Note: the PDK is modified. The flow below ran on IHP SG13G2 with a modified .lib file, in which the cells' delays, pin capacitances and power were randomly rescaled. The results are therefore not those of the original IHP SG13G2. The other PDK files (.lef, .gds, wire RC) are unchanged.

[config.mk]
export PLATFORM = ihp-sg13g2
export DESIGN_NAME = pipe_hazard_ctrl
export DESIGN_NICKNAME = d
export VERILOG_FILES = /design/src/rtl/pipe_hazard_ctrl.sv
export SDC_FILE = /design/constraint.sdc
export NUM_CORES = 1
export LEC_CHECK = 0
export BUFFER_PORTS_ARGS = -buffer_cell sg13g2_buf_1
export CAP_MARGIN = 10
export CORE_MARGIN = 20
export CORE_UTILIZATION = 40
export DETAILED_ROUTE_END_ITERATION = 16
export HOLD_SLACK_MARGIN = 0.15
export LIB_FILES = /design/modified/sg13g2_stdcell_typ_1p20V_25C.lib
export PLACE_DENSITY = 0.71
export SYNTH_ARGS = -nofsm -noshare
export SYNTH_HDL_FRONTEND = slang
export SYNTH_SLANG_ARGS = --single-unit
[constraint.sdc]
create_clock -name clk -period 1.74 [get_ports clk]
set_input_delay 0.348 -clock clk [delete_from_list [all_inputs] [get_ports clk]]
set_output_delay 0.348 -clock clk [all_outputs]
set_load 0.02 [all_outputs]
[src/rtl/pipe_hazard_ctrl.sv]
// Hazard/control pipeline for a 5-stage MIPS core: carries ID control through ID/EX, EX/MEM, MEM/WB.
// Latency: stage registers advance every edge; hazard, PC-select and forwarding outputs are combinational.
// Backpressure: load-use / JR-register stalls hold PC and IF/ID and inject an ID/EX bubble; a taken branch flushes.
module pipe_hazard_ctrl #(
   parameter int REG_W   = 5,
   parameter int ALUOP_W = 4
) (
   input  logic                 clk,
   input  logic                 reset,
   input  logic [ALUOP_W+8:0]   ID_Ctrl,
   input  logic                 ID_JR,
   input  logic [REG_W-1:0]     ID_Rs,
   input  logic [REG_W-1:0]     ID_Rt,
   input  logic [REG_W-1:0]     ID_Dst,
   input  logic                 EX_Zero,
   output logic                 PCWrite,
   output logic                 IFID_Write,
   output logic                 IFID_Flush,
   output logic [1:0]           PCSrc,
   output logic                 EX_ALUSrc,
   output logic [ALUOP_W-1:0]   EX_ALUOp,
   output logic                 MEM_MemRead,
   output logic                 MEM_MemWrite,
   output logic                 WB_MemtoReg,
   output logic                 WB_RegWrite,
   output logic [REG_W-1:0]     WB_Dst,
   output logic [1:0]           ForwardA,
   output logic [1:0]           ForwardB
);

   // Control word bit positions, ALUOp occupies the low ALUOP_W bits.
   localparam int CTRL_W   = ALUOP_W + 9;
   localparam int JUMP_B   = ALUOP_W + 8;
   localparam int REGDST_B = ALUOP_W + 7;
   localparam int ALUSRC_B = ALUOP_W + 6;
   localparam int MEM2R_B  = ALUOP_W + 5;
   localparam int REGWR_B  = ALUOP_W + 4;
   localparam int MEMRD_B  = ALUOP_W + 3;
   localparam int MEMWR_B  = ALUOP_W + 2;
   localparam int BNE_B    = ALUOP_W + 1;
   localparam int BEQ_B    = ALUOP_W;

   localparam logic [1:0] PC_SEQ = 2'b00;
   localparam logic [1:0] PC_BR  = 2'b01;
   localparam logic [1:0] PC_J   = 2'b10;
   localparam logic [1:0] PC_JR  = 2'b11;

   localparam logic [1:0] FWD_RF  = 2'b00;
   localparam logic [1:0] FWD_MEM = 2'b10;
   localparam logic [1:0] FWD_WB  = 2'b01;

   // ID/EX stage
   logic [CTRL_W-1:0] ex_ctrl_q, ex_ctrl_d;
   logic [REG_W-1:0]  ex_rs_q, ex_rs_d;
   logic [REG_W-1:0]  ex_rt_q, ex_rt_d;
   logic [REG_W-1:0]  ex_dst_q, ex_dst_d;
   // EX/MEM stage
   logic              mem_regwrite_q, mem_regwrite_d;
   logic              mem_memread_q, mem_memread_d;
   logic              mem_memwrite_q, mem_memwrite_d;
   logic              mem_memtoreg_q, mem_memtoreg_d;
   logic [REG_W-1:0]  mem_dst_q, mem_dst_d;
   // MEM/WB stage
   logic              wb_regwrite_q, wb_regwrite_d;
   logic              wb_memtoreg_q, wb_memtoreg_d;
   logic [REG_W-1:0]  wb_dst_q, wb_dst_d;

   logic br_taken;
   logic load_use;
   logic jr_wait;

   // Jump and RegDst are resolved in ID (PC select / ID_Dst); EX only carries them along.
   logic unused_ex_ctrl;
   assign unused_ex_ctrl = ex_ctrl_q[JUMP_B] ^ ex_ctrl_q[REGDST_B];

   // Hazard detection, priority resolution and ID/EX next value (bubble or ID word).
   always_comb begin
      br_taken = (ex_ctrl_q[BEQ_B] & EX_Zero) | (ex_ctrl_q[BNE_B] & ~EX_Zero);
      load_use = ex_ctrl_q[MEMRD_B] && (ex_dst_q != '0) &&
                 ((ex_dst_q == ID_Rs) || (ex_dst_q == ID_Rt));
      jr_wait  = ID_JR && (ID_Rs != '0) &&
                 ((ex_ctrl_q[REGWR_B] && (ex_dst_q == ID_Rs)) ||
                  (mem_regwrite_q && (mem_dst_q == ID_Rs)));

      PCWrite    = 1'b1;
      IFID_Write = 1'b1;
      IFID_Flush = 1'b0;
      PCSrc      = PC_SEQ;
      ex_ctrl_d  = ID_Ctrl;
      ex_rs_d    = ID_Rs;
      ex_rt_d    = ID_Rt;
      ex_dst_d   = ID_Dst;

      if (br_taken) begin
         // The branch resolves in EX: the ID instruction is wrong-path, so any stall or jump is moot.
         PCSrc      = PC_BR;
         IFID_Flush = 1'b1;
         ex_ctrl_d  = '0;
         ex_rs_d    = '0;
         ex_rt_d    = '0;
         ex_dst_d   = '0;
      end else if (load_use || jr_wait) begin
         PCWrite    = 1'b0;
         IFID_Write = 1'b0;
         ex_ctrl_d  = '0;
         ex_rs_d    = '0;
         ex_rt_d    = '0;
         ex_dst_d   = '0;
      end else if (ID_JR) begin
         PCSrc      = PC_JR;
         IFID_Flush = 1'b1;
      end else if (ID_Ctrl[JUMP_B]) begin
         // JAL keeps RegWrite so the link register still gets written.
         PCSrc      = PC_J;
         IFID_Flush = 1'b1;
      end
   end

   // EX/MEM and MEM/WB simply follow the stage ahead of them every cycle.
   always_comb begin
      mem_regwrite_d = ex_ctrl_q[REGWR_B];
      mem_memread_d  = ex_ctrl_q[MEMRD_B];
      mem_memwrite_d = ex_ctrl_q[MEMWR_B];
      mem_memtoreg_d = ex_ctrl_q[MEM2R_B];
      mem_dst_d      = ex_dst_q;
      wb_regwrite_d  = mem_regwrite_q;
      wb_memtoreg_d  = mem_memtoreg_q;
      wb_dst_d       = mem_dst_q;
   end

   // Stage registers, all cleared by reset.
   always_ff @(posedge clk or negedge reset) begin
      if (!reset) begin
         ex_ctrl_q      <= '0;
         ex_rs_q        <= '0;
         ex_rt_q        <= '0;
         ex_dst_q       <= '0;
         mem_regwrite_q <= 1'b0;
         mem_memread_q  <= 1'b0;
         mem_memwrite_q <= 1'b0;
         mem_memtoreg_q <= 1'b0;
         mem_dst_q      <= '0;
         wb_regwrite_q  <= 1'b0;
         wb_memtoreg_q  <= 1'b0;
         wb_dst_q       <= '0;
      end else begin
         ex_ctrl_q      <= ex_ctrl_d;
         ex_rs_q        <= ex_rs_d;
         ex_rt_q        <= ex_rt_d;
         ex_dst_q       <= ex_dst_d;
         mem_regwrite_q <= mem_regwrite_d;
         mem_memread_q  <= mem_memread_d;
         mem_memwrite_q <= mem_memwrite_d;
         mem_memtoreg_q <= mem_memtoreg_d;
         mem_dst_q      <= mem_dst_d;
         wb_regwrite_q  <= wb_regwrite_d;
         wb_memtoreg_q  <= wb_memtoreg_d;
         wb_dst_q       <= wb_dst_d;
      end
   end

   // Operand forwarding: the younger EX/MEM result wins over MEM/WB; $0 is never forwarded.
   always_comb begin
      ForwardA = FWD_RF;
      if (mem_regwrite_q && (mem_dst_q != '0) && (mem_dst_q == ex_rs_q)) begin
         ForwardA = FWD_MEM;
      end else if (wb_regwrite_q && (wb_dst_q != '0) && (wb_dst_q == ex_rs_q)) begin
         ForwardA = FWD_WB;
      end

      ForwardB = FWD_RF;
      if (mem_regwrite_q && (mem_dst_q != '0) && (mem_dst_q == ex_rt_q)) begin
         ForwardB = FWD_MEM;
      end else if (wb_regwrite_q && (wb_dst_q != '0) && (wb_dst_q == ex_rt_q)) begin
         ForwardB = FWD_WB;
      end
   end

   assign EX_ALUSrc    = ex_ctrl_q[ALUSRC_B];
   assign EX_ALUOp     = ex_ctrl_q[ALUOP_W-1:0];
   assign MEM_MemRead  = mem_memread_q;
   assign MEM_MemWrite = mem_memwrite_q;
   assign WB_MemtoReg  = wb_memtoreg_q;
   assign WB_RegWrite  = wb_regwrite_q;
   assign WB_Dst       = wb_dst_q;

endmodule

[ihp-sg13g2_excerpts/config.mk]
# Some lines of ihp-sg13g2/config.mk
# The design's config.mk overrides what is set with ?=.
export DONT_USE_CELLS += \
sg13g2_lgcp_1 \
sg13g2_sighold \
sg13g2_slgcp_1 \
sg13g2_dfrbp_2
export MIN_ROUTING_LAYER    ?= Metal2
export MAX_ROUTING_LAYER    ?= Metal5
[ihp-sg13g2_excerpts/tech.lef]
# Some lines of ihp-sg13g2/lef/sg13g2_tech.lef
LAYER Metal2
  TYPE ROUTING ;
  DIRECTION VERTICAL ;
  PITCH 0.48 ;
  WIDTH 0.20 ;
END Metal2
LAYER Metal3
  TYPE ROUTING ;
  DIRECTION HORIZONTAL ;
  PITCH 0.42 ;
  WIDTH 0.20 ;
END Metal3
LAYER Metal4
  TYPE ROUTING ;
  DIRECTION VERTICAL ;
  PITCH 0.48 ;
  WIDTH 0.20 ;
END Metal4
LAYER Metal5
  TYPE ROUTING ;
  DIRECTION HORIZONTAL ;
  PITCH 0.42 ;
  WIDTH 0.20 ;
END Metal5
# Some lines of ihp-sg13g2/lef/sg13g2_stdcell.lef
SITE CoreSite
  CLASS CORE ;
  SIZE 0.48 BY 3.78 ;
END CoreSite
[ihp-sg13g2_excerpts/setRC.tcl]
# Some lines of ihp-sg13g2/setRC.tcl
# kohm/um and pF/um, for estimates until the routed wires are extracted.
set_layer_rc -layer Metal2 -resistance 2.53519E-03 -capacitance 1.69121E-04
set_layer_rc -layer Metal3 -resistance 1.54329E-03 -capacitance 1.82832E-04
set_layer_rc -layer Metal4 -resistance 6.31424E-04 -capacitance 1.66454E-04
set_layer_rc -layer Metal5 -resistance 6.84051E-04 -capacitance 8.57431E-05
set_wire_rc -signal -resistance 2.07259E-03 -capacitance 1.73072E-04
set_wire_rc -clock -resistance 2.48603E-03 -capacitance 1.44812E-04
[ihp-sg13g2_excerpts/modified/cells.lib]
/* modified .lib: these are not the original PDK's values */
/* Excerpt of the modified library that the flow read. It holds, for a selection of cell families,
   the type with the most instances after synthesis of run 1. It also covers part of the worst setup
   path after synthesis of run 1. Delay tables are given for some arcs of that path, cut to the rows
   and columns near its slews and loads. Where several tables fit an arc's edges, the slowest sets
   its delay; tables that set no delay on this path are left out. Further tables are examples, with
   their first few index points only. Other cells, attributes and tables are omitted. */
/* /design/modified/sg13g2_stdcell_typ_1p20V_25C.lib (modified) */
library (sg13g2_stdcell_typ_1p20V_25C) {
  delay_model : table_lookup;
  capacitive_load_unit (1,pf);
  leakage_power_unit : "1pW";
  time_unit : "1ns";
  voltage_unit : "1V";
  nom_voltage : 1.2;
  power_lut_template (POWER_7x7ds1) {
    variable_1 : input_transition_time;
    variable_2 : total_output_net_capacitance;
  }
  lu_table_template (TIMING_DELAY_7x7ds1) {
    variable_1 : input_net_transition;
    variable_2 : total_output_net_capacitance;
  }
  power_lut_template (passive_POWER_7x1ds1) {
    variable_1 : input_transition_time;
  }
  cell (sg13g2_a22oi_1) {
    area : 10.8486;
    cell_leakage_power : 168.027;
    pin (Y) {
      direction : "output";
      function : "!((A1*A2)+(B1*B2))";
      timing () {
        related_pin : "A1";
        timing_sense : negative_unate;
        timing_type : combinational;
        when : "(A2 * B1)";
        cell_fall (TIMING_DELAY_7x7ds1) {
          index_1 ("0.0966, 0.174");
          index_2 ("0.001, 0.0234");
          values ( \
            "0.0616298, 0.147184", \
            "0.078138, 0.177486" \
          );
        }
      }
    }
    pin (A1) {
      direction : "input";
      capacitance : 0.00338293;
      rise_capacitance : 0.00335782;
      fall_capacitance : 0.00340805;
    }
    pin (A2) {
      direction : "input";
      capacitance : 0.0033743;
      rise_capacitance : 0.0034303;
      fall_capacitance : 0.00331832;
    }
    pin (B1) {
      direction : "input";
      capacitance : 0.00331128;
      rise_capacitance : 0.0034608;
      fall_capacitance : 0.00316176;
    }
    pin (B2) {
      direction : "input";
      capacitance : 0.00328678;
      rise_capacitance : 0.00335588;
      fall_capacitance : 0.00321768;
    }
  }
  cell (sg13g2_and2_1) {
    area : 9.072;
    cell_leakage_power : 167.884;
    pin (X) {
      direction : "output";
      function : "(A*B)";
      timing () {
        related_pin : "A";
        timing_sense : positive_unate;
        timing_type : combinational;
        cell_rise (TIMING_DELAY_7x7ds1) {
          index_1 ("0.0186, 0.0966, 0.174");
          index_2 ("0.001, 0.0234");
          values ( \
            "0.0570158, 0.116171", \
            "0.084699, 0.144691", \
            "0.102865, 0.163568" \
          );
        }
      }
    }
    pin (A) {
      direction : "input";
      capacitance : 0.00343246;
      rise_capacitance : 0.0034349;
      fall_capacitance : 0.00343;
    }
    pin (B) {
      direction : "input";
      capacitance : 0.00342376;
      rise_capacitance : 0.00349583;
      fall_capacitance : 0.0033517;
    }
  }
  cell (sg13g2_buf_1) {
    area : 7.2576;
    cell_leakage_power : 130.174;
    pin (X) {
      direction : "output";
      function : "A";
      timing () {
        related_pin : "A";
        timing_sense : positive_unate;
        timing_type : combinational;
        cell_fall (TIMING_DELAY_7x7ds1) {
          index_1 ("0.0966, 0.174");
          index_2 ("0.001, 0.0234");
          values ( \
            "0.0589821, 0.0980738", \
            "0.0727405, 0.11279" \
          );
        }
      }
    }
    pin (A) {
      direction : "input";
      capacitance : 0.00346299;
      rise_capacitance : 0.00350788;
      fall_capacitance : 0.0034181;
    }
  }
  cell (sg13g2_dfrbpq_1) {
    area : 48.9888;
    cell_leakage_power : 607.514;
    pin (Q) {
      direction : "output";
      function : "IQ";
      timing () {
        related_pin : "CLK";
        timing_sense : non_unate;
        timing_type : rising_edge;
        cell_rise (TIMING_DELAY_7x7ds1) {
          index_1 ("0.0186, 0.0966");
          index_2 ("0.001, 0.0234");
          values ( \
            "0.0890978, 0.126287", \
            "0.110513, 0.14803" \
          );
        }
      }
    }
    pin (CLK) {
      direction : "input";
      capacitance : 0.00307434;
      rise_capacitance : 0.00329598;
      fall_capacitance : 0.00281577;
      internal_power () {
        rise_power (passive_POWER_7x1ds1) {
          index_1 ("0.0186, 0.0966");
          values ( \
            "0.00850604, 0.00820859" \
          );
        }
      }
    }
    pin (D) {
      direction : "input";
      capacitance : 0.00157578;
      rise_capacitance : 0.00156458;
      fall_capacitance : 0.00158699;
    }
    pin (RESET_B) {
      direction : "input";
      capacitance : 0.00564619;
      rise_capacitance : 0.00565721;
      fall_capacitance : 0.005637;
    }
    ff (IQ,IQN) {
      clear : "RESET_B'";
      clocked_on : "CLK";
      next_state : "D";
    }
  }
  cell (sg13g2_nand2_1) {
    area : 7.2576;
    cell_leakage_power : 87.7452;
    pin (Y) {
      direction : "output";
      function : "!(A*B)";
      timing () {
        related_pin : "A";
        timing_sense : negative_unate;
        timing_type : combinational;
        cell_rise (TIMING_DELAY_7x7ds1) {
          index_1 ("0.0186, 0.0966");
          index_2 ("0.001, 0.0234, 0.039");
          values ( \
            "0.0149939, 0.0573278, 0.0858634", \
            "0.0288457, 0.0854786, 0.115032" \
          );
        }
      }
    }
    pin (A) {
      direction : "input";
      capacitance : 0.00372285;
      rise_capacitance : 0.00377666;
      fall_capacitance : 0.00366904;
    }
    pin (B) {
      direction : "input";
      capacitance : 0.00384177;
      rise_capacitance : 0.00399388;
      fall_capacitance : 0.00368966;
    }
  }
  cell (sg13g2_nor2_2) {
    area : 10.8864;
    pin (Y) {
      direction : "output";
      function : "!(A+B)";
      timing () {
        related_pin : "A";
        timing_sense : negative_unate;
        timing_type : combinational;
        cell_rise (TIMING_DELAY_7x7ds1) {
          index_1 ("0.0186, 0.0966, 0.174, 0.3294");
          index_2 ("0.039, 0.0648, 0.108");
          values ( \
            "0.11367, 0.169681, 0.263299", \
            "0.137288, 0.193616, 0.287525", \
            "0.157181, 0.214631, 0.308784", \
            "0.190997, 0.253514, 0.351299" \
          );
        }
      }
    }
    pin (A) {
      direction : "input";
      capacitance : 0.00824071;
      rise_capacitance : 0.00817579;
      fall_capacitance : 0.00830564;
    }
    pin (B) {
      direction : "input";
      capacitance : 0.00795813;
      rise_capacitance : 0.00816659;
      fall_capacitance : 0.00774966;
    }
  }
  cell (sg13g2_nor3_1) {
    area : 9.072;
    cell_leakage_power : 84.6248;
    pin (Y) {
      direction : "output";
      function : "!(A+B+C)";
      internal_power () {
        related_pin : "C";
        rise_power (POWER_7x7ds1) {
          index_1 ("0.0186, 0.0966, 0.174");
          index_2 ("0.001, 0.0234");
          values ( \
            "0.00310468, 0.0034462", \
            "0.00296359, 0.00322198", \
            "0.00308668, 0.00316369" \
          );
        }
      }
    }
    pin (A) {
      direction : "input";
      capacitance : 0.00427559;
      rise_capacitance : 0.00421758;
      fall_capacitance : 0.00433358;
    }
    pin (B) {
      direction : "input";
      capacitance : 0.00429161;
      rise_capacitance : 0.00427796;
      fall_capacitance : 0.00430527;
    }
    pin (C) {
      direction : "input";
      capacitance : 0.00411624;
      rise_capacitance : 0.00422618;
      fall_capacitance : 0.0040063;
    }
  }
  cell (sg13g2_o21ai_1) {
    area : 9.072;
    cell_leakage_power : 160.833;
    pin (Y) {
      direction : "output";
      function : "!((A1+A2)*B1)";
      timing () {
        related_pin : "A1";
        timing_sense : negative_unate;
        timing_type : combinational;
        cell_fall (TIMING_DELAY_7x7ds1) {
          index_1 ("0.174, 0.3294");
          index_2 ("0.0234, 0.039");
          values ( \
            "0.19392, 0.25761", \
            "0.239276, 0.310154" \
          );
        }
      }
    }
    pin (A1) {
      direction : "input";
      capacitance : 0.00364127;
      rise_capacitance : 0.00374131;
      fall_capacitance : 0.00354123;
    }
    pin (A2) {
      direction : "input";
      capacitance : 0.00360785;
      rise_capacitance : 0.00380974;
      fall_capacitance : 0.00340595;
    }
    pin (B1) {
      direction : "input";
      capacitance : 0.0034664;
      rise_capacitance : 0.00356359;
      fall_capacitance : 0.00336921;
    }
  }
  cell (sg13g2_or4_1) {
    area : 14.5152;
    cell_leakage_power : 100.528;
    pin (X) {
      direction : "output";
      function : "(A+B+C+D)";
      timing () {
        related_pin : "A";
        timing_sense : positive_unate;
        timing_type : combinational;
        cell_rise (TIMING_DELAY_7x7ds1) {
          index_1 ("0.0186, 0.0966, 0.174");
          index_2 ("0.001, 0.0234, 0.039");
          values ( \
            "0.0520135, 0.105637, 0.13966", \
            "0.0851851, 0.138691, 0.172725", \
            "0.108107, 0.162564, 0.196474" \
          );
        }
      }
    }
    pin (A) {
      direction : "input";
      capacitance : 0.00261373;
      rise_capacitance : 0.00262703;
      fall_capacitance : 0.00260043;
    }
    pin (B) {
      direction : "input";
      capacitance : 0.00252212;
      rise_capacitance : 0.00255757;
      fall_capacitance : 0.00248668;
    }
    pin (C) {
      direction : "input";
      capacitance : 0.00248903;
      rise_capacitance : 0.00254052;
      fall_capacitance : 0.00243755;
    }
    pin (D) {
      direction : "input";
      capacitance : 0.00240611;
      rise_capacitance : 0.00251144;
      fall_capacitance : 0.00230079;
    }
  }
  cell (sg13g2_xor2_1) {
    area : 14.5152;
    cell_leakage_power : 138.613;
    pin (X) {
      direction : "output";
      function : "(A^B)";
      timing () {
        related_pin : "A";
        timing_sense : positive_unate;
        timing_type : combinational;
        when : "!B";
        cell_fall (TIMING_DELAY_7x7ds1) {
          index_1 ("0.0186, 0.0966");
          index_2 ("0.001, 0.0234, 0.039");
          values ( \
            "0.0596067, 0.101449, 0.125531", \
            "0.0792758, 0.121808, 0.146009" \
          );
        }
      }
      internal_power () {
        related_pin : "B";
        rise_power (POWER_7x7ds1) {
          index_1 ("0.0186, 0.0966");
          index_2 ("0.001, 0.0234");
          values ( \
            "0.00504665, 0.00474929", \
            "0.00455174, 0.00451231" \
          );
        }
      }
    }
    pin (A) {
      direction : "input";
      capacitance : 0.00787102;
      rise_capacitance : 0.0079647;
      fall_capacitance : 0.00777733;
    }
    pin (B) {
      direction : "input";
      capacitance : 0.00703579;
      rise_capacitance : 0.00714697;
      fall_capacitance : 0.0069246;
    }
  }
}
The following results are with the modified .lib, not the original.
Use of the excerpt's cells after synthesis of run 1
{"cell": "dfrbpq_1", "count": 42, "area_um2": 2057.5}
{"cell": "nand2_1", "count": 28, "area_um2": 203.2}
{"cell": "nor3_1", "count": 27, "area_um2": 244.9}
{"cell": "xor2_1", "count": 25, "area_um2": 362.9}
{"cell": "buf_1", "count": 11, "area_um2": 79.8}
{"cell": "o21ai_1", "count": 8, "area_um2": 72.6}
{"cell": "or4_1", "count": 5, "area_um2": 72.6}
{"cell": "a22oi_1", "count": 2, "area_um2": 21.7}
{"cell": "and2_1", "count": 2, "area_um2": 18.1}
{"cell": "nor2_2", "count": 1, "area_um2": 10.9}
{"cell": "types not in the excerpt (13)", "count": 31, "area_um2": 386.5}
{"cell": "all cells", "count": 182, "area_um2": 3530.7}

Slew, load and delay along the worst setup path after synthesis of run 1
No wires, ideal clock.
{"block": "synth_launch", "path_type": "input -> output", "port_arrival_ns": 0.3480}
{"cell": "xor2_1", "pins": "A to X", "edges": "fall to fall", "in_slew_ns": 0.0000, "fanout": 1, "output_load_pF": 0.0083, "arc_delay_ns": 0.0684}
{"cell": "nor4_2", "pins": "A to Y", "edges": "fall to rise", "in_slew_ns": 0.0494, "fanout": 3, "output_load_pF": 0.0112, "arc_delay_ns": 0.1367}
{"cell": "a22oi_1", "pins": "A1 to Y", "edges": "rise to fall", "in_slew_ns": 0.1172, "fanout": 3, "output_load_pF": 0.0154, "arc_delay_ns": 0.1233}
{"cell": "nor2_2", "pins": "A to Y", "edges": "fall to rise", "in_slew_ns": 0.1006, "fanout": 10, "output_load_pF": 0.0599, "arc_delay_ns": 0.1840}
{"cell": "o21ai_1", "pins": "A1 to Y", "edges": "rise to fall", "in_slew_ns": 0.1962, "fanout": 2, "output_load_pF": 0.0234, "arc_delay_ns": 0.2005}
{"cell": "buf_1", "pins": "A to X", "edges": "fall to fall", "in_slew_ns": 0.1580, "fanout": 1, "output_load_pF": 0.0200, "arc_delay_ns": 0.1037}
{"block": "synth_path_end", "arrival_ns": 1.1646, "t_required_ns": 1.3920, "slack_ns": 0.2274}

The following results are with the modified .lib, not the original.
==> results of run 1 <==
cell families (layout without fill, tap and decap cells):
logic type / after synthesis / in the layout
buffers and inverters: 14 / 98
xor gates and xnor gates: 34 / 34
and+or+nand+nor: 81 / 81
DFF: 42 / 42
AOI/OAI and AO/OA: 11 / 11
registers in the layout, summed over array words and instances, names as in the netlist:
signal          cells
WB_RegWrite         1
ex_ctrl_q          11
MEM_MemWrite        1
ex_rt_q             5
ex_rs_q             5
WB_Dst              5
mem_dst_q           5
ex_dst_q            5
mem_regwrite_q      1
MEM_MemRead         1
mem_memtoreg_q      1
WB_MemtoReg         1
synthesized netlist by cell type (2+ instances only):
| library cell | count | area share (%) |
|---|---|---|
| and2_1 | 2 | 0.51 |
| nand2_1 | 28 | 5.8 |
| dfrbpq_1 | 42 | 58 |
| nor3_1 | 27 | 6.9 |
| xnor2_1 | 9 | 3.7 |
| a22oi_1 | 2 | 0.61 |
| or4_1 | 5 | 2.1 |
| xor2_1 | 25 | 10 |
| buf_1 | 11 | 2.3 |
| nand3_1 | 3 | 0.77 |
| nor2_1 | 3 | 0.62 |
| buf_8 | 2 | 1.3 |
| o21ai_1 | 8 | 2.1 |
| nor4_1 | 6 | 1.8 |
worst paths after layout:
kind                                             start                     end  slack, ns  cells after the start
worst min-delay path            mem_dst_q[4]$_DFF_PN0_     WB_Dst[4]$_DFF_PN0_       0.17                      0
max in group asynchronous                        reset  ex_ctrl_q[5]$_DFF_PN0_       1.09                      3
worst max-delay path                          ID_Rs[4]              IFID_Write       0.17                      7
worst max register to register   ex_dst_q[2]$_DFF_PN0_    ex_rt_q[2]$_DFF_PN0_       0.69                      7
min in group asynchronous                        reset   WB_MemtoReg$_DFF_PN0_       0.32                      1
worst min register to register  mem_dst_q[4]$_DFF_PN0_     WB_Dst[4]$_DFF_PN0_       0.17                      0
cell type report:
class                           count  area, sq um  area share, %
Clock buffer                       15          174           4.08
Multi-Input combinational cell    126         1340           31.3
Sequential cell                    42         2060           48.2
Timing Repair Buffer               83          702           16.4
report_power, final:
group          internal (mW)  switching [mW]  total (mW)
Sequential              1.10          0.0682        1.17
Clock                  0.149           0.243       0.393
Combinational          0.105           0.163       0.268
Total                   1.35           0.474        1.83
critical path, stage by stage:
cell and delay [ns]:
buf_1 0.08, xor2_1 0.09, nor4_2 0.15, nand3_1 0.07
a22oi_1 0.25, o21ai_1 0.14, buf_1 0.10
layer usage:
layer | GRT usage [%] | wire length [um] | vias to the layer above
Metal5 | 0 | 0 | -
Metal4 | 0 | 63 | 0
Metal3 | 7.69 | 2680 | 14
Metal2 | 13.2 | 3590 | 650
Metal1 | - | - | 809
stage by stage:
stage | worst slack (ns) | utilization [%] | power (mW) | cells
global route | 0.100 | 50.3 | 1.92 | 266
detailed placement | 0.184 | 46.1 | 1.42 | 240
floorplan | 0.227 | - | 1.33 | 182
global placement | 0.188 | 46.1 | 1.42 | 240
finish | 0.171 | 50.3 | 1.83 | 266
CTS | 0.179 | 50.3 | 1.84 | 266
repair_timing:
item / 4_1_cts / 5_1_grt
resized for setup: 0 / 0
hold buffers: 11 / 0
endpoints found under the hold margin: 11 / 0
==> run metrics, run 1 <==
hold crit path type reg2reg; port bufs 53; XOR/XNOR Fraction of Synth Area about 14%; H-tree depth 3; Seq cells post-synth 42; number of global-route vias before repair roughly 1500; Worst-Skew Late Latency ~0.16 ns; pin count of the biggest net entering global routing 9; root buffer cell buf_4; CTS Buf Count 9; wire per inst around 24 um; initial antenna violation count 0; crit path kind in2out; routed vias roughly 1500; # setup viols final 0; Fin Setup TNS 0 ns; RSZ-0062 raised after global routing no; chip width roughly 130 um; routability congestion estimate from global placement 0.516; slew margin rel. about nine tenths; global-route wire length before repair between 9000 and 10000 um; antenna cells 0; commonest non-fill, non-tap cell in the layout buf_1; Final Hold Vio Count 0; Clock transition at path regs ~0.030 ns; Initial Utilization roughly two fifths; Ys Warns 1; most frequent cells in the layout buf_1, dfrbpq_1, nand2_1, nor3_1, xor2_1; post-synth net total approximately 210; Design Area, Final 0.00427 sq mm; Critical Path End Type output pin; Pleak 328 nW; post-synthesis cell type count 23; Final period util 90.2%; Clock Tree Buf Depth 2; simple-gate area share of the yosys netlist between 20% and 30%; Seq/Total Area, Yosys 58.3%; largest family of logic cells by synthesized area simple AND/OR/NAND/NOR gates; grt total ovfl 0; Critical Path AT 1.22 ns; critical path required time around 1.4 ns; Final Hold Slack 0.170 ns; WL final between 6000 and 7000 um; syn_area_per_cell just under 20 sq um; Well Taps 0; initial DRC count 73; compound-gate portion of the synthesized area 2.93%; CP max FO 8; Site Rows 24; share of layout cells above drive strength 1 4.51%; DR pass1 iterations 4; TritonCTS clock tree done; Post-CTS Setup Bufs 0; Pwr per Cell Area 428 mW/mm^2; Post-Syn Instances roughly 180; DRC Markers 0; vias per cell between 5 and 6; IO Count between 50 and 60; Post-synth top flop dfrbpq_1; total track usage 5.05%; Final HPWL DP 5030 um; Worst-Margin Slew around 0.30 ns; Max VDD drop 2.75 mV; Synth Cell Area about 0.0035 sq mm; max-capacitance violation count 0; Final nets between 200 and 300; max-slew violations 0; Die Y roughly 130 um; post-synthesis mux area share 0%; crit start category primary input; Max Fclk about 640 MHz; placed cell areas 0.00392 sq mm; layout filler cell count 504; remaining antenna violation count 0; Tmin final about 1.6 ns; Clock Sinks between 40 and 50; Area Growth Syn to Fin 21.0%; die area between 0.015 and 0.02 sq mm; Final Skew between 0.004 and 0.005 ns; Placeable Area between 0.008 and 0.009 sq mm; status finished, final reports clean; max-fanout violation count 0
No activity file was read; power rests on OpenSTA's default activity.
==> run 2, diff against run 1 <==
--- a/config.mk
+++ b/config.mk
@@ -5,6 +5,7 @@
 export SDC_FILE = /design/constraint.sdc
 export NUM_CORES = 1
 export LEC_CHECK = 0
+export ABC_AREA = 1
 export BUFFER_PORTS_ARGS = -buffer_cell sg13g2_buf_1
 export CAP_MARGIN = 10
 export CORE_MARGIN = 20
@@ -12,7 +13,7 @@
 export DETAILED_ROUTE_END_ITERATION = 16
 export HOLD_SLACK_MARGIN = 0.15
 export LIB_FILES = /design/modified/sg13g2_stdcell_typ_1p20V_25C.lib
-export PLACE_DENSITY = 0.71
+export PLACE_DENSITY = 0.7
 export SYNTH_ARGS = -nofsm -noshare
 export SYNTH_HDL_FRONTEND = slang
 export SYNTH_SLANG_ARGS = --single-unit
The following results are with the modified .lib, not the original.
==> run 2 against run 1 <==
Via count is 8.1% higher; synthesized cell count up 15%; die area grew 2.4%; global-route usage up 0.37 points; final area rose by 2.6%; maximum frequency is 11% higher; area after synthesis up 3.5%; first-iteration DRC count rose by 22%; non-clock buffer count shrank 1; sequential power is essentially flat; flip-flop and latch count unchanged; clock-buffer cell count did not move; critical path type unchanged.
==> run metrics, run 2 <==
status finished, final reports clean; chip width 136 um (+1.2%); CP max-delay cell buf_1; commonest non-fill, non-tap cell in the layout buf_1; root buffer cell buf_4; Net Switching 0.452 mW (-4.6%); post-CTS sizing 0 (unchanged); internal cell power 1.33 mW (-1.5%); Metal4 Resource Use GR 0% (unchanged); Worst-Margin Slew 0.367 ns (+0.0687 ns); crit start category primary input; H-tree depth 3 (unchanged); Seq/Total Area, Yosys 56.3% (-2.0 points); Final nets 321 (+9.2%); Hold Path Origin mem_dst_q[3]$_DFF_PN0_; Largest stage delay, worst path 0.10 ns (-0.15 ns); most used cell, CP nand2_1; critical path cell sequence buf_1 > nand2_1 > nand2_1 > nand2_1 > nor2b_2 > nand2_2 > nand2_1 > nand2_1 > nand2_1 > nand2_2 > buf_2 > nand3_1 > nand2_1 > buf_1; max-slew violations 0 (unchanged); Well Taps 0 (unchanged); Site Rows 24 (unchanged); CP max FO 7 (-1); Metal2 Use GR 14.0% (+0.79 points); Ys Warns 1 (unchanged); share of layout cells above drive strength 1 6.14% (+1.6 points); remaining antenna violation count 0 (unchanged); RSZ-0062 raised after global routing no; Fin Setup TNS 0 ns (unchanged); crit path kind in2out; worst path bufs/invs 3 (+1); vias per cell 5.44 (-1.8%); IO Count 55 (unchanged); sequential share of power 63.7% (-0.2 points); largest reg by FF count ex_ctrl_q; Gate power share 14.3% (-0.4 points); die area 0.0184 sq mm (+2.4%); Die Y 136 um (+1.2%); Final Skew 0.00292 ns (-0.00153 ns); Critical Path AT 1.07 ns (-0.15 ns); routed vias 1593 (+8.1%); post-synthesis cell type count 22 (-4.3%); initial antenna violation count 0 (unchanged); simple-gate area share of the yosys netlist 21.8% (+0.83 points); Post-Syn Instances 210 (+15%); port bufs 53 (unchanged); total track usage 5.42% (+0.37 points); Worst-Skew Late Latency 0.17 ns (about the same); share of the synthesized area in the top cell type 56.3% (-2.0 points); wire per inst 23.0 um (-3.4%); Clock Sinks 42 (unchanged); Synth area leaders dfrbpq_1, nand4_1, xnor2_1; Critical Path End Type output pin; Hold Crit Depth 0 (unchanged); Hold Path Sink WB_Dst[3]$_DFF_PN0_; initial DRC count 89 (+22%); Final period util 81.3% (-8.9 points); Net Sw Frac 25.3% (-0.61 points); Synth Cell Area 0.00365 sq mm (+3.5%); antenna cells 0 (unchanged); most used routing layer Metal2; max-fanout violation count 0 (unchanged); Initial Utilization 42.4% (+0.80 points); Placeable Area 0.00862 sq mm (+1.5%); TritonCTS clock tree done; Pleak 333 nW (+1.6%); post-synth net total 242 (+13%); number of global-route vias before repair 1614 (+11%); compound-gate portion of the synthesized area 0.745% (-2.2 points); Post-synth top flop dfrbpq_1; Pwr per Cell Area 407 mW/mm^2 (-4.8%); WL final 6750 um (+6.4%); pin count of the biggest net entering global routing 9 (unchanged); Metal3 Usage GRT 8.35% (+0.67 points); CTS Buf Count 9 (unchanged); Setup crit start ID_Rs[2]; Final HPWL DP 5360 um (+6.6%); global-route wire length before repair 10500 um (+7.6%); FF-to-FF End ex_rs_q[0]$_DFF_PN0_; grt total ovfl 0 (unchanged); clock network fraction of design power 22.0% (+0.5 points); Seq cells post-synth 42 (unchanged); Tmin final 1.41 ns (-0.155 ns); DR pass1 iterations 4 (unchanged); post-synthesis mux area share 0% (unchanged); worst reg2reg path depth 14 (+7); Max VDD drop 4.69 mV (+71%); Synth area leader dfrbpq_1; Area Growth Syn to Fin 20.0%; Critical R2R Launch ex_dst_q[2]$_DFF_PN0_; syn_area_per_cell 17.4 sq um (-10%); largest family of logic cells by synthesized area simple AND/OR/NAND/NOR gates; Synth top cells by count dfrbpq_1, inv_1, nand4_1, nand2_1, xnor2_1; layout filler cell count 495 (-1.8%); Final Hold Vio Count 0 (unchanged); Clock transition at path regs 0.03 ns (about the same); XOR/XNOR Fraction of Synth Area 11.9% (-2.1 points); delay-heaviest family, CP simple AND/OR/NAND/NOR gates; most frequent cell after synthesis dfrbpq_1; Clock Tree Buf Depth 2 (unchanged); Worst R2R Setup Slack 0.86 ns (+0.17 ns); critical path required time 1.39 ns (about the same); slew margin rel. 85.4% (-2.7 points); # setup viols final 0 (unchanged); most frequent cells in the layout buf_1, dfrbpq_1, inv_1, nand4_1, nand2_1; routability congestion estimate from global placement 0.539 (+4.5%); hold crit path type reg2reg; total chip power 1.78 mW (-2.3%); DRC Markers 0 (unchanged); Max Fclk 707 MHz (+11%); max-capacitance violation count 0 (unchanged); max reg flops 11 (unchanged)
==> run 2: cell types whose count changed in the layout (fill, tap and decap cells not counted), moves of 3 or more <==
cell	previous run	this run
inv_1	0	36
nand4_1	1	28
nor3_1	27	2
xor2_1	25	13
xnor2_1	9	17
nand2_1	28	21
o21ai_1	8	3
nand2b_1	1	5
nand3_1	3	7
or4_1	5	1
nand2_2	0	3
nor2_1	3	6
==> run 2: layout make-up <==
cell class / count / area [sq um] / area share, %
multi-input cells: 117 / 1260 / 28.7
repair buffers: 82 / 689 / 15.7
clock buffers: 15 / 174 / 3.97
inverters: 37 / 203 / 4.64
flip-flops and latches: 42 / 2060 / 46.9
==> run 2: worst max-delay path by stage <==
stage	endpoint	slack, ns	cells past startpoint
2_1_floorplan	PCWrite	0.47	11
3_3_place_gp	IFID_Flush	0.34	13
3_5_place_dp	PCSrc[0]	0.32	14
4_1_cts	PCSrc[0]	0.32	14
5_1_grt	PCSrc[0]	0.25	15
6_report	PCSrc[0]	0.33	14
==> run 2: per-layer routing <==
metal | wire (um) | share of wire (%)
Metal5 | 0 | 0
Metal4 | 186 | 2.8
Metal3 | 3050 | 45
Metal2 | 3510 | 52
==> run 2: timing repair <==
item	CTS	global route
hold buffers	10	0
setup buffers	0	0
hold endpoints to repair	10	0
==> run 2: logic make-up after synthesis <==
| logic type | Yosys count |
|---|---|
| AND/OR/NAND/NOR | 84 |
| buffers and inverters | 51 |
| flip-flops | 42 |
| XOR/XNOR | 30 |
| AO/OA/AOI/OAI | 3 |
==> run 2: power groups by stage <==
| stage | Clock (mW) | Combinational (mW) | Sequential [mW] |
|---|---|---|---|
| floorplan | 0 | 0.152 | 1.14 |
| global placement | 0 | 0.235 | 1.14 |
| detailed placement | 0 | 0.242 | 1.14 |
| CTS | 0.407 | 0.258 | 1.14 |
| global route | 0.442 | 0.285 | 1.14 |
| finish | 0.392 | 0.256 | 1.14 |
==> run 2: worst register-to-register path: cells and delay by family, from the launching register on <==
kind / cells / stage delay (ns)
buffers and inverters: 4 / 0.31
flip-flops: 1 / 0.13
AND/OR/NAND/NOR: 10 / 0.37
==> run 2: stage by stage <==
step	utilization (%)	instances	setup WS, ns	hold WS (ns)	instance area [sq um]
final	50.8	293	0.326	0.149	4380
after CTS	50.8	293	0.316	0.151	4380
after global placement	46.9	268	0.344	0.105	4050
after floorplan	-	210	0.472	0.104	3650
after global routing	50.8	293	0.253	0.152	4380
after detailed placement	46.9	268	0.320	0.106	4050
==> run 3, diff against run 2 <==
--- a/config.mk
+++ b/config.mk
@@ -13,7 +13,7 @@
 export DETAILED_ROUTE_END_ITERATION = 16
 export HOLD_SLACK_MARGIN = 0.15
 export LIB_FILES = /design/modified/sg13g2_stdcell_typ_1p20V_25C.lib
-export PLACE_DENSITY = 0.7
+export PLACE_DENSITY = 0.73
 export SYNTH_ARGS = -nofsm -noshare
 export SYNTH_HDL_FRONTEND = slang
 export SYNTH_SLANG_ARGS = --single-unit
==> constraint.sdc (replaced) <==
create_clock -name clk -period 1.2 [get_ports clk]
set_input_delay 0.24 -clock clk [delete_from_list [all_inputs] [get_ports clk]]
set_output_delay 0.24 -clock clk [all_outputs]
set_load 0.02 [all_outputs]
The following results are with the modified .lib, not the original.
==> run 3 against run 2 <==
Die area unchanged; sequential share of layout area down 0.21 points; hold slack worse by 0.0013 ns; register-to-register slack worse by 0.55 ns; combinational power up 46%; final area up 0.46%; sequential power up 45%; cell count up 1.0%; non-clock buffer count up 3; power up 45%; largest cell class unchanged; largest power group unchanged; highest routed layer unchanged.
==> run metrics, run 3 (synthesized netlist as in run 2, its figures left out) <==
status finished, final reports clean; TritonCTS clock tree done; CP max-delay cell buf_1; Final Hold Vio Count 0 (unchanged); Max Fclk approximately 900 MHz; critical path cell sequence buf_1 > nand2_1 > nand2_1 > nand2_1 > nor2b_2 > nand2_2 > nand2_1 > nand2_1 > inv_1 > nand2_2 > nand3_1 > nand2_1 > buf_1; Hold Crit Depth 0 (unchanged); DRT Metal2 WL 3650 um (+4.1%); WL final 6740 um (about the same); Site Rows 24 (unchanged); layout filler cell count 497 (+0.40%); antenna cells 0 (unchanged); grt total ovfl 0 (unchanged); DR WL Metal4 171 um (-8.1%); pin count of the biggest net entering global routing 9 (unchanged); delay-heaviest family, CP simple AND/OR/NAND/NOR gates; # setup viols final 0 (unchanged); total track usage 5.43% (+0.011 points); port bufs 53 (unchanged); max-capacitance violation count 0 (unchanged); worst reg2reg path depth 10 (-4); Critical Path End Type output pin; Worst-Margin Slew 0.165 ns (-0.202 ns); Final period util between 90% and 100%; Max VDD drop 4.73 mV (+0.94%); max reg flops 11 (unchanged); Fin Setup TNS 0 ns (unchanged); DRC Markers 0 (unchanged); wire per inst 22.8 um (-1.1%); routed vias 1577 (-1.0%); root buffer cell buf_4; Critical Path AT 0.87 ns (-0.20 ns); Largest stage delay, worst path 0.10 ns (about the same); largest reg by FF count ex_ctrl_q; critical path required time 0.96 ns (-0.43 ns); Metal3 wire len 2920 um (-4.4%); Tmin final 1.11 ns; Final HPWL DP 5360 um (about the same); max-slew violations 0 (unchanged); Clock Sinks 42 (unchanged); crit start category primary input; CP max FO 6 (-1); Clock Tree Buf Depth 2 (unchanged); remaining antenna violation count 0 (unchanged); Initial Utilization 42.4% (unchanged); most used cell, CP nand2_1; Well Taps 0 (unchanged); worst path bufs/invs 3 (unchanged); Worst-Skew Late Latency 0.16 ns (about the same); initial DRC count 94 (+5.6%); CTS Buf Count 9 (unchanged); Final nets 324 (+0.93%); H-tree depth 3 (unchanged); Pwr per Cell Area 586 mW/mm^2 (+44%); max-fanout violation count 0 (unchanged); routability congestion estimate from global placement 0.520 (-3.6%); vias per cell 5.33 (-2.0%); number of global-route vias before repair 1636 (+1.4%); chip width 136 um (unchanged); instance count on the critical path 13 (-1); DR pass1 iterations 4 (unchanged); crit path kind in2out; IO Count 55 (unchanged); commonest non-fill, non-tap cell in the layout buf_1; min setup slack post-route 0.0861 ns (-0.240 ns); share of layout cells above drive strength 1 5.74% (-0.40 points); die area 0.0184 sq mm (unchanged); Clock transition at path regs 0.03 ns (about the same); Area Growth Syn to Fin 20.5%; hold crit path type reg2reg; RSZ-0062 raised after global routing no; worst slack at placement 0.0949 ns (-0.225 ns); initial antenna violation count 0 (unchanged); Final Skew 0.00229 ns (-0.000630 ns); most frequent cells in the layout buf_1, dfrbpq_1, inv_1, nand4_1, nand2_1; Die Y 136 um (unchanged); global-route wire length before repair 10600 um (+0.76%); Pleak 330 nW (-0.88%); slew margin rel. 93.4% (+8.1 points); Placeable Area 0.00862 sq mm (unchanged)
run 3: cell types whose count changed in the layout (fill, tap and decap cells not counted), sizes merged:
cell	change
buf	+3
run 3: report_power, final:
group	switching, mW	internal (mW)	total, mW
Sequential	0.0784	1.57	1.65
Combinational	0.225	0.147	0.373
Clock	0.345	0.216	0.561
Total	0.649	1.93	2.58
run 3: area by class of cell:
cell class / count / area, sq um / share of cell area (%)
flip-flops and latches: 42 / 2060 / 46.7
multi-input cells: 117 / 1260 / 28.6
repair buffers: 85 / 709 / 16.1
inverters: 37 / 203 / 4.61
clock buffers: 15 / 174 / 3.96
run 3: routing by layer:
layer	up-vias	GRT usage (%)	part of all wire, %
Metal1	876	-	-
Metal2	671	14.4	54
Metal3	30	8.12	43
Metal4	0	0	2.5
Metal5	-	0	0
run 3: per-stage QoR:
step                hold slack [ns]  power, mW  area [sq um]  cells  util, %
global placement              0.104       2.00          4070    271     47.2
global route                  0.156       2.71          4400    296     51.1
floorplan                     0.104       1.88          3650    210        -
finish                        0.148       2.58          4400    296     51.1
detailed placement            0.104       2.01          4070    271     47.2
CTS                           0.151       2.61          4400    296     51.1
run 3: timing repair:
action / 4_1_cts / 5_1_grt
gates resized for setup: 0 / 0
hold endpoints to repair: 10 / 0
hold buffers: 10 / 0
setup buffers: 0 / 0
run 3: final timing paths:
path | from | to | slack [ns]
max | ID_Rs[2] | PCSrc[0] | 0.09
min | mem_dst_q[3]$_DFF_PN0_ | WB_Dst[3]$_DFF_PN0_ | 0.15
max reg2reg | mem_dst_q[0]$_DFF_PN0_ | ex_ctrl_q[0]$_DFF_PN0_ | 0.31
min reg2reg | mem_dst_q[3]$_DFF_PN0_ | WB_Dst[3]$_DFF_PN0_ | 0.15
max in group asynchronous | reset | WB_Dst[0]$_DFF_PN0_ | 0.68
min in group asynchronous | reset | ex_ctrl_q[0]$_DFF_PN0_ | 0.26
run 3: worst register-to-register path: cells and delay by family, from the launching register on:
kind | cells | stage delay, ns
buffers and inverters | 4 | 0.33
AND/OR/NAND/NOR | 5 | 0.26
flip-flops | 1 | 0.15
AO/OA/AOI/OAI | 1 | 0.09
